### config.mk
export PLATFORM = ihp-sg13g2
export DESIGN_NAME = reaction_ctrl
export DESIGN_NICKNAME = d
export VERILOG_FILES = /design/src/rtl/reaction_pkg.sv /design/src/rtl/btn_edge.sv /design/src/rtl/reaction_ctrl.sv
export SDC_FILE = /design/constraint.sdc
export NUM_CORES = 1
export LEC_CHECK = 0
export BUFFER_PORTS_ARGS = -buffer_cell sg13g2_buf_2
export CAP_MARGIN = 25
export CORE_MARGIN = 20
export CORE_UTILIZATION = 61
export DETAILED_ROUTE_END_ITERATION = 16
export PLACE_DENSITY = 0.89
export SYNTH_ARGS = -nofsm -noshare
export SYNTH_HDL_FRONTEND = slang
export SYNTH_HIERARCHICAL = 1
export SYNTH_SLANG_ARGS = --single-unit
### constraint.sdc
create_clock -name clk -period 3.9 [get_ports clk]
set_input_delay 0.585 -clock clk [delete_from_list [all_inputs] [get_ports clk]]
set_output_delay 0.585 -clock clk [all_outputs]
set_load 0.1 [all_outputs]
### src/rtl/reaction_pkg.sv
// Shared definitions for the reaction-timer sequencer: state encodings and
// default sizing for the millisecond counter and the GO-phase limit.
package reaction_pkg;

  localparam int CNT_W_DEF      = 10;
  localparam int TIMEOUT_MS_DEF = 999;

  typedef enum logic [2:0] {
    ST_IDLE = 3'd0,
    ST_ARM  = 3'd1,
    ST_WAIT = 3'd2,
    ST_GO   = 3'd3,
    ST_DONE = 3'd4,
    ST_FOUL = 3'd5
  } state_t;

endpackage

### src/rtl/btn_edge.sv
// 1-bit rising-edge detector. The previous level is registered; a press is
// reported while the level is high and the previous level was low, so a held
// button yields exactly one press.
module btn_edge (
  input  logic clk,
  input  logic reset,
  input  logic btn,
  output logic press
);

  logic prev;

  // remember last sampled level; cleared by reset so a button held through reset yields one press
  always_ff @(posedge clk) begin
    if (!reset) prev <= 1'b0;
    else        prev <= btn;
  end

  assign press = btn & ~prev;

endmodule

### src/rtl/reaction_ctrl.sv
// Reaction-timer game sequencer. Drives load_rand into the random-delay
// generator, waits for its go LED and times the player's response in ms.
// Optional feature macro: BEST_TIME_EN adds the best_ms output/register.
module reaction_ctrl
  import reaction_pkg::*;
#(
  parameter int CNT_W      = CNT_W_DEF,
  parameter int TIMEOUT_MS = TIMEOUT_MS_DEF
) (
  input  logic             clk,
  input  logic             reset,
  input  logic             start_btn,
  input  logic             react_btn,
  input  logic             tick_ms,
  input  logic             go_led,
  output logic             load_rand,
  output logic             busy,
  output logic [CNT_W-1:0] result_ms,
  output logic             result_valid,
  output logic             foul,
  output logic             timeout
`ifdef BEST_TIME_EN
  ,output logic [CNT_W-1:0] best_ms
`endif
);

  localparam logic [CNT_W-1:0] TMO = CNT_W'(TIMEOUT_MS);

  state_t           state;
  logic [CNT_W-1:0] ms_cnt;
  logic [1:0]       btn_lvl, btn_press;
  logic             start_p, react_p, arm_req;

  // bit 0 = start, bit 1 = react
  assign btn_lvl = {react_btn, start_btn};

  btn_edge u_edge [1:0] (
    .clk   (clk),
    .reset (reset),
    .btn   (btn_lvl),
    .press (btn_press)
  );

  assign start_p = btn_press[0];
  assign react_p = btn_press[1];

  // a start press (re)arms from every state except ARM itself; it beats react
  assign arm_req = start_p && (state != ST_ARM);

  // round sequencer with registered outputs; ms_cnt only advances in GO and saturates at TMO
  always_ff @(posedge clk) begin
    if (!reset) begin
      state        <= ST_IDLE;
      load_rand    <= 1'b1;
      busy         <= 1'b0;
      result_ms    <= '0;
      result_valid <= 1'b0;
      foul         <= 1'b0;
      timeout      <= 1'b0;
      ms_cnt       <= '0;
    end else if (arm_req) begin
      state        <= ST_ARM;
      load_rand    <= 1'b1;
      busy         <= 1'b1;
      result_ms    <= '0;
      result_valid <= 1'b0;
      foul         <= 1'b0;
      timeout      <= 1'b0;
    end else begin
      case (state)
        ST_ARM: begin
          state     <= ST_WAIT;
          load_rand <= 1'b0;
        end
        ST_WAIT: begin
          if (react_p) begin
            state     <= ST_FOUL;
            load_rand <= 1'b1;
            busy      <= 1'b0;
            foul      <= 1'b1;
            result_ms <= '0;
          end else if (go_led) begin
            state  <= ST_GO;
            ms_cnt <= '0;
          end
        end
        ST_GO: begin
          if (react_p) begin
            // a tick arriving with the press is deliberately not counted
            state        <= ST_DONE;
            result_ms    <= ms_cnt;
            result_valid <= 1'b1;
            busy         <= 1'b0;
            load_rand    <= 1'b1;
          end else if (ms_cnt == TMO) begin
            state        <= ST_DONE;
            timeout      <= 1'b1;
            result_ms    <= TMO;
            result_valid <= 1'b1;
            busy         <= 1'b0;
            load_rand    <= 1'b1;
          end else if (tick_ms) begin
            ms_cnt <= ms_cnt + 1'b1;
          end
        end
        ST_IDLE, ST_DONE, ST_FOUL: ;
        default: begin
          state     <= ST_IDLE;
          load_rand <= 1'b1;
          busy      <= 1'b0;
        end
      endcase
    end
  end

`ifdef BEST_TIME_EN
  // track the fastest valid reaction; lands one clk after DONE is entered
  always_ff @(posedge clk) begin
    if (!reset)
      best_ms <= '1;
    else if (state == ST_DONE && !timeout && result_ms < best_ms)
      best_ms <= result_ms;
  end
`endif

endmodule

==> key figures, run 1 <==
Worst hold path
  • Worst Hold Launch: foul$_SDFFE_PP0P_
  • Hold Crit Endpoint: foul$_SDFFE_PP0P_
  • Worst hold path type: flip-flop to flip-flop
  • Worst Hold Path Cells: 2

Pwr
  • Combinational Power Share: 0.082
  • VDD IR max: 1.48 mV
  • Sw frac: 0.178
  • Clock power share: 0.195
  • Part of the power in registers: 0.723
  • Total internal power: between 0.4 and 0.5 mW
  • PwrDens: around 180 nW/um^2
  • Power, Total: between 0.5 and 0.6 mW
  • Leakage power figure: roughly 80 nW
  • NetSw: approximately 0.10 mW

STA
  • Worst slew margin: 0.853
  • Setup violators final: 0
  • Minimum clock period after layout: 1.60 ns
  • Max-fanout violation count: 0
  • Final Hold Fails: 0
  • Worst-Margin Slew: roughly 0.37 ns
  • Hold Slack: a little under 0.3 ns
  • Crit share post-route: 0.410
  • Peak Freq: between 600 and 700 MHz
  • Final setup TNS: 0 ns
  • Clock skew: between 0.006 and 0.007 ns
  • Slew Limit Fails: 0
  • RSZ-0062 raised after global routing: no
  • Fin worst setup slack: about 2.3 ns

Placed design
  • Routability cong.: around 0.50
  • # port buffers: 20
  • Post-DP HPWL: around 4000 microns
  • Pre-CTS setup slack: between 2 and 2.5 ns
  • DP Area: 3240 sq um

Yosys
  • Post-synth top area share: 0.517
  • Synth Cell Area: between 2000 and 3000 sq um
  • Sequential fraction of the synthesis area: 0.517
  • Post-synthesis xor/xnor area fraction: 0.00510
  • Post-Syn Area per Cell: around 16 sq um
  • Top post-synthesis cells by area: dfrbpq_1, a21oi_1, o21ai_1
  • Post-synth cell types: 27
  • FF+latch count, synth: 30
  • Largest family of logic cells by synthesized area: simple AND/OR/NAND/NOR gates
  • Synth Instances: approximately 180
  • Synth cell count leaders: dfrbpq_1, a21oi_1, o21ai_1
  • Post-synth top area cell: dfrbpq_1
  • Post-synthesis simple-gate area fraction: 0.248
  • Compound-Gate Fraction of Synth Area: 0.177
  • Cell with the most instances after synthesis: dfrbpq_1
  • Post-synthesis mux area share: 0.00702
  • Synth Flop Type: dfrbpq_1
  • YS warnings: 5

Cells and area
  • Fill count: 190
  • Share of cells above drive strength 1: 0.145
  • # nets final: approximately 250
  • Area growth, synth to finish: 17.0%
  • # diodes: 0
  • Design area: ~3300 sq um
  • Register Area: between 1000 and 1500 sq um
  • Multi-input gate area: 1240 sq um

CTS
  • Post-CTS resize count: 0
  • H-tree Lvls: 3
  • Total CTS buffers: 9
  • # hold bufs at CTS: 0
  • Clock Tree Buf Depth: 2
  • Clk Latency, worst-skew pair: 0.23 ns
  • CTS root buffer: buf_2
  • CTS tree: built
  • Post-CTS setup buffer count: 0
  • Clk sinks: 30
  • Clk slew on worst S/H paths: around 0.05 ns

Drt
  • Drt total wl: around 5000 microns
  • Routed len/inst: slightly above 20 microns
  • Via Count: roughly 1400
  • Metal3 WL post-DR: between 2000 and 2500 microns
  • DR WL Metal4: about 200 microns
  • Final ANT Viol Nets: 0
  • WL Metal2: roughly 2500 microns
  • Top sig layer: Metal4
  • Drt drc: 0
  • First-pass DRT Iterations: 4
  • Vias/cell: a little under 6
  • 1st-iter DRT viols: 67

Setup path
  • Startpoint types: input pin
  • Crit path DAT: between 1.5 and 2 ns
  • Crit-path max cell delay: ~0.37 ns
  • Critical path type: input pin to flip-flop
  • Reg2Reg Depth: 5
  • Reg-to-reg critical path endpoint: ms_cnt[6]$_SDFFE_PN0P_
  • Flop2flop setup slack: 2.33 ns
  • Worst-path cell chain: buf_2, nor2b_2, nor2b_1, nand2b_1, nand3_1, o21ai_1, o21ai_1
  • Max Fanout on Critical Path: 7
  • Reg2reg start: ms_cnt[0]$_SDFFE_PN0P_
  • Slowest library cell on the worst path: o21ai_1
  • Most used cell, CP: o21ai_1
  • Worst EP required: roughly 4 ns
  • Worst Setup End Kind: flip-flop

Global route
  • Gr usage total: 0.0619
  • Largest net degree at the start of global routing: 9
  • First-pass GRT wire length: between 8000 and 9000 microns
  • Total global routing overflow: 0
  • Initial antenna violation count: 0
  • Vias in the first global route: about 1400

Run status
  • Outcome: completed

Die
  • Die ar.: between 10000 and 15000 sq um
  • # Taps: 0
  • Starting Density: 0.654
  • FP Rows: 17
  • # IOs: 21
  • Die H: 108 microns
  • Area of the core: between 4000 and 5000 sq um
  • Die Wd: around 110 microns

Flow run
  • Max Cap Viol: 0
flip-flops by register name, indices dropped and copies added (netlist names):
name / cells
ms_cnt: 10
busy: 1
load_rand: 1
foul: 1
state: 3
result_valid: 1
timeout: 1
result_ms: 10
u_edge/prev: 2
worst max-delay path, delay by kind of cell:
family / cells / cell delay [ns]
compound gates: 2 / 0.48
buf+inv: 1 / 0.06
simple gates: 4 / 0.56
cell usage in the layout (no fill, tap or decap), drive strengths merged:
| cell | instances |
|---|---|
| inv | 17 |
| or3 | 2 |
| a221oi | 2 |
| nand4 | 5 |
| o21ai | 19 |
| nand2b | 7 |
| and3 | 1 |
| nand3b | 2 |
| nor3 | 3 |
| nand2 | 16 |
| a22oi | 2 |
| nand3 | 5 |
| dfrbpq | 30 |
| xnor2 | 1 |
| and2 | 6 |
| mux2 | 1 |
| buf | 35 |
| tiehi | 30 |
| nor4 | 3 |
| a21oi | 21 |
| nor2b | 11 |
| and4 | 1 |
| nor2 | 15 |
| a21o | 7 |
cell families after synthesis:
kind of cell,count (synthesis)
and+or+nand+nor,77
AOI/OAI and AO/OA,51
DFF,30
buffers and inverters,19
other,3
xor gates and xnor gates,1
muxes,1
power groups by stage:
stage | clock network (mW) | logic [mW] | registers (mW)
after floorplan | 0 | 0.0277 | 0.437
after global placement | 0 | 0.0454 | 0.429
after detailed placement | 0 | 0.0468 | 0.429
after CTS | 0.117 | 0.0469 | 0.423
after global routing | 0.133 | 0.0524 | 0.423
final | 0.114 | 0.0479 | 0.423
metrics by stage:
stage,instances,utilization
after floorplan,209,-
after global placement,231,0.744
after detailed placement,231,0.744
after CTS,242,0.766
after global routing,242,0.766
final,242,0.766
final cells by class:
cell class | count | area share
Clock buffer | 9 | 0.0245
Tie cell | 30 | 0.0654
Clock inverter | 2 | 0.00327
Sequential cell | 30 | 0.441
Timing Repair Buffer | 26 | 0.0676
Multi-Input combinational cell | 130 | 0.373
Inverter | 15 | 0.0245
routing by layer:
metal,GRT usage,vias up
Metal5,0,-
Metal4,0.00121,0
Metal3,0.0975,49
Metal2,0.157,637
Metal1,-,736
how the worst max path moves through the flow:
stage	from	to	slack [ns]	cells after the start
finish	react_btn	ms_cnt[6]$_SDFFE_PN0P_	2.30	7
floorplan	react_btn	ms_cnt[1]$_SDFFE_PN0P_	2.46	6
detailed placement	react_btn	ms_cnt[6]$_SDFFE_PN0P_	2.11	7
global placement	react_btn	ms_cnt[3]$_SDFFE_PN0P_	2.23	7
CTS	react_btn	ms_cnt[6]$_SDFFE_PN0P_	2.35	7
global route	ms_cnt[0]$_SDFFE_PN0P_	ms_cnt[1]$_SDFFE_PN0P_	2.22	5
Note: power is estimated with default switching activity, not from simulation.
==> run 2: changes to the inputs <==
Settings changed: CORE_UTILIZATION 61 to 51, PLACE_DENSITY 0.89 to 0.79.
Clock period 3.9 ns to 1.3 ns, I/O delays scaled along.
==> run 2 against run 1 <==
  * Final area up 6.3%
  * Via count rose by 3.9%
  * Hold slack got worse by 0.17 ns
  * Power grew to 3.3 times the previous value
  * First-iteration DRC count shrank 6.0%
  * Utilization fell by 10 points
  * Critical endpoint is now ms_cnt[5]$_SDFFE_PN0P_
  * Clock skew fell by 0.0011 ns
  * Cell count is 8.7% higher
  * Die area up 12%
==> key figures, run 2 (synthesis gave the netlist of run 1 again) <==
Run status
  • Outcome: completed

Worst hold path
  • Worst Hold Launch: react_btn
  • Worst Hold Path Cells: 2 (unchanged)
  • Hold Crit Endpoint: u_edge[1]/prev$_SDFF_PN0_
  • Worst hold path type: input pin to flip-flop

Drt
  • 1st-iter DRT viols: 63 (-6.0%)
  • First-pass DRT Iterations: 4 (unchanged)
  • Vias/cell: 5.62 (-4.4%)
  • Routed len/inst: 19.9 microns (-2.3%)
  • Drt drc: 0 (unchanged)
  • Final ANT Viol Nets: 0 (unchanged)
  • Via Count: 1477 (+3.9%)
  • Drt total wl: 5240 microns (+6.2%)

CTS
  • Clk sinks: 30 (unchanged)
  • H-tree Lvls: 3 (unchanged)
  • Total CTS buffers: 9 (unchanged)
  • CTS tree: built
  • Clk slew on worst S/H paths: 0.04 ns (about the same)
  • # hold bufs at CTS: 0 (unchanged)
  • Clock Tree Buf Depth: 2 (unchanged)
  • CTS root buffer: buf_4
  • Clk Latency, worst-skew pair: 0.22 ns (about the same)

Pwr
  • VDD IR max: 7.76 mV (+420%)
  • Power, Total: 1.91 mW (+230%)
  • Leakage power figure: 125 nW (+58%)
  • PwrDens: 539 nW/um^2 (+210%)

STA
  • Slew Limit Fails: 0 (unchanged)
  • Max-fanout violation count: 0 (unchanged)
  • Minimum clock period after layout: between 1 and 1.5 ns
  • Hold Slack: 0.127 ns (-0.167 ns)
  • Worst-Margin Slew: 0.242 ns (-0.127 ns)
  • Final Hold Fails: 0 (unchanged)
  • Crit share post-route: 0.966
  • Clock skew: 0.00571 ns (-0.00109 ns)
  • RSZ-0062 raised after global routing: yes
  • Peak Freq: ~800 MHz
  • Final setup TNS: 0 ns (unchanged)
  • Setup violators final: 0 (unchanged)
  • Worst slew margin: 0.904 (+0.0508)

Flow run
  • Max Cap Viol: 0 (unchanged)

Setup path
  • Worst-path cell chain: nand4_1, nor4_2, buf_1, mux2_2, buf_1, nor3_1, o21ai_1
  • Crit path DAT: 1.34 ns (-0.36 ns)
  • Most used cell, CP: buf_1
  • Reg2reg start: ms_cnt[6]$_SDFFE_PN0P_
  • Reg2Reg Depth: 7 (+2)
  • Max Fanout on Critical Path: 4 (-3)
  • Flop2flop setup slack: 0.04 ns (-2.29 ns)
  • Crit-path max cell delay: 0.19 ns (-0.18 ns)
  • Slowest library cell on the worst path: dfrbpq_1
  • Startpoint types: flip-flop
  • Worst EP required: 1.38 ns (-2.62 ns)
  • Critical path type: flip-flop to flip-flop
  • Reg-to-reg critical path endpoint: ms_cnt[5]$_SDFFE_PN0P_
  • Worst Setup End Kind: flip-flop

Global route
  • Gr usage total: 0.0595 (-0.00236)
  • Total global routing overflow: 0 (unchanged)
  • First-pass GRT wire length: 8240 microns (+0.62%)
  • Initial antenna violation count: 0 (unchanged)
  • Vias in the first global route: 1452 (+2.8%)
  • Largest net degree at the start of global routing: 9 (unchanged)

Placed design
  • DP Area: 3370 sq um (+4.3%)
  • # port buffers: 20 (unchanged)
  • Post-DP HPWL: 4060 microns (+2.1%)
  • Routability cong.: 0.477 (-5.3%)

Cells and area
  • Design area: 3540 sq um (+6.3%)
  • Final Util: 0.662 (-0.103)
  • Area growth, synth to finish: 24.4%
  • Share of cells above drive strength 1: 0.144 (about the same)
  • # diodes: 0 (unchanged)
  • # nets final: 269 (+8.5%)
  • Largest registers: ms_cnt: 10 flops, result_ms: 10 flops, state: 3 flops
  • Commonest non-fill, non-tap cells in the layout: dfrbpq_1, tiehi, buf_1

Die
  • FP Rows: 19 (+2)
  • Die H: 115 microns (+5.9%)
  • Starting Density: 0.532 (-0.122)
  • # Taps: 0 (unchanged)
  • # IOs: 21 (unchanged)
  • Die Wd: 115 microns (+5.9%)
  • Area of the core: 5340 sq um (+23%)
  • Die ar.: 13200 sq um (+12%)
==> run 2: cell types whose count changed in the layout (fill, tap and decap cells not counted), sizes merged <==
| cell | delta |
|---|---|
| buf | +21 |
==> run 2: per-layer routing <==
| layer | track usage | vias up | routed length (microns) |
|---|---|---|---|
| Metal1 | - | 783 | - |
| Metal5 | 0 | - | 20 |
| Metal3 | 0.0985 | 39 | 2390 |
| Metal2 | 0.145 | 651 | 2640 |
| Metal4 | 0 | 4 | 184 |
==> run 2: area by class of cell <==
cell class	instances	area, sq um
Clock inverter	2	10.9
Multi-Input combinational cell	130	1250
Tie cell	30	218
Inverter	15	81.6
Fill cell	290	1810
Clock buffer	9	131
Timing Repair Buffer	47	381
Sequential cell	30	1470
==> run 2: worst max-delay path: cells and delay by family, from the launching register on <==
kind                   cells  cell delay (ns)
muxes                      1             0.12
and+or+nand+nor            3             0.44
DFF                        1             0.19
AOI/OAI and AO/OA          1             0.12
buffers and inverters      2             0.25
==> run 2: worst max path at each step <==
stage / from / to / slack (ns)
3_5_place_dp: ms_cnt[6]$_SDFFE_PN0P_ / result_ms[7]$_SDFFE_PP0P_ / 0.05
5_1_grt: ms_cnt[6]$_SDFFE_PN0P_ / result_ms[9]$_SDFFE_PP0P_ / -0.02
6_report: ms_cnt[6]$_SDFFE_PN0P_ / ms_cnt[5]$_SDFFE_PN0P_ / 0.04
3_3_place_gp: ms_cnt[5]$_SDFFE_PN0P_ / result_ms[8]$_SDFFE_PP0P_ / 0.08
4_1_cts: ms_cnt[6]$_SDFFE_PN0P_ / result_ms[9]$_SDFFE_PP0P_ / 0.04
2_1_floorplan: ms_cnt[0]$_SDFFE_PN0P_ / result_ms[0]$_SDFFE_PP0P_ / 0.07
==> run 2: what timing repair did <==
action | CTS | global route
setup buffers | 0 | 2
setup endpoints to repair | 0 | 18
resized for setup | 0 | 2
==> run 2: where the power goes <==
part | switching (mW) | internal (mW) | total, mW
clock | 0.223 | 0.257 | 0.480
combinational | 0.102 | 0.0481 | 0.150
sequential | 0.00920 | 1.27 | 1.27
==> run 2: per-stage QoR <==
stage / worst slack, ns / std cells
finish: 0.0448 / 263
CTS: 0.0352 / 261
detailed placement: 0.0504 / 250
floorplan: 0.0724 / 209
global placement: 0.0785 / 250
global route: -0.0214 / 263
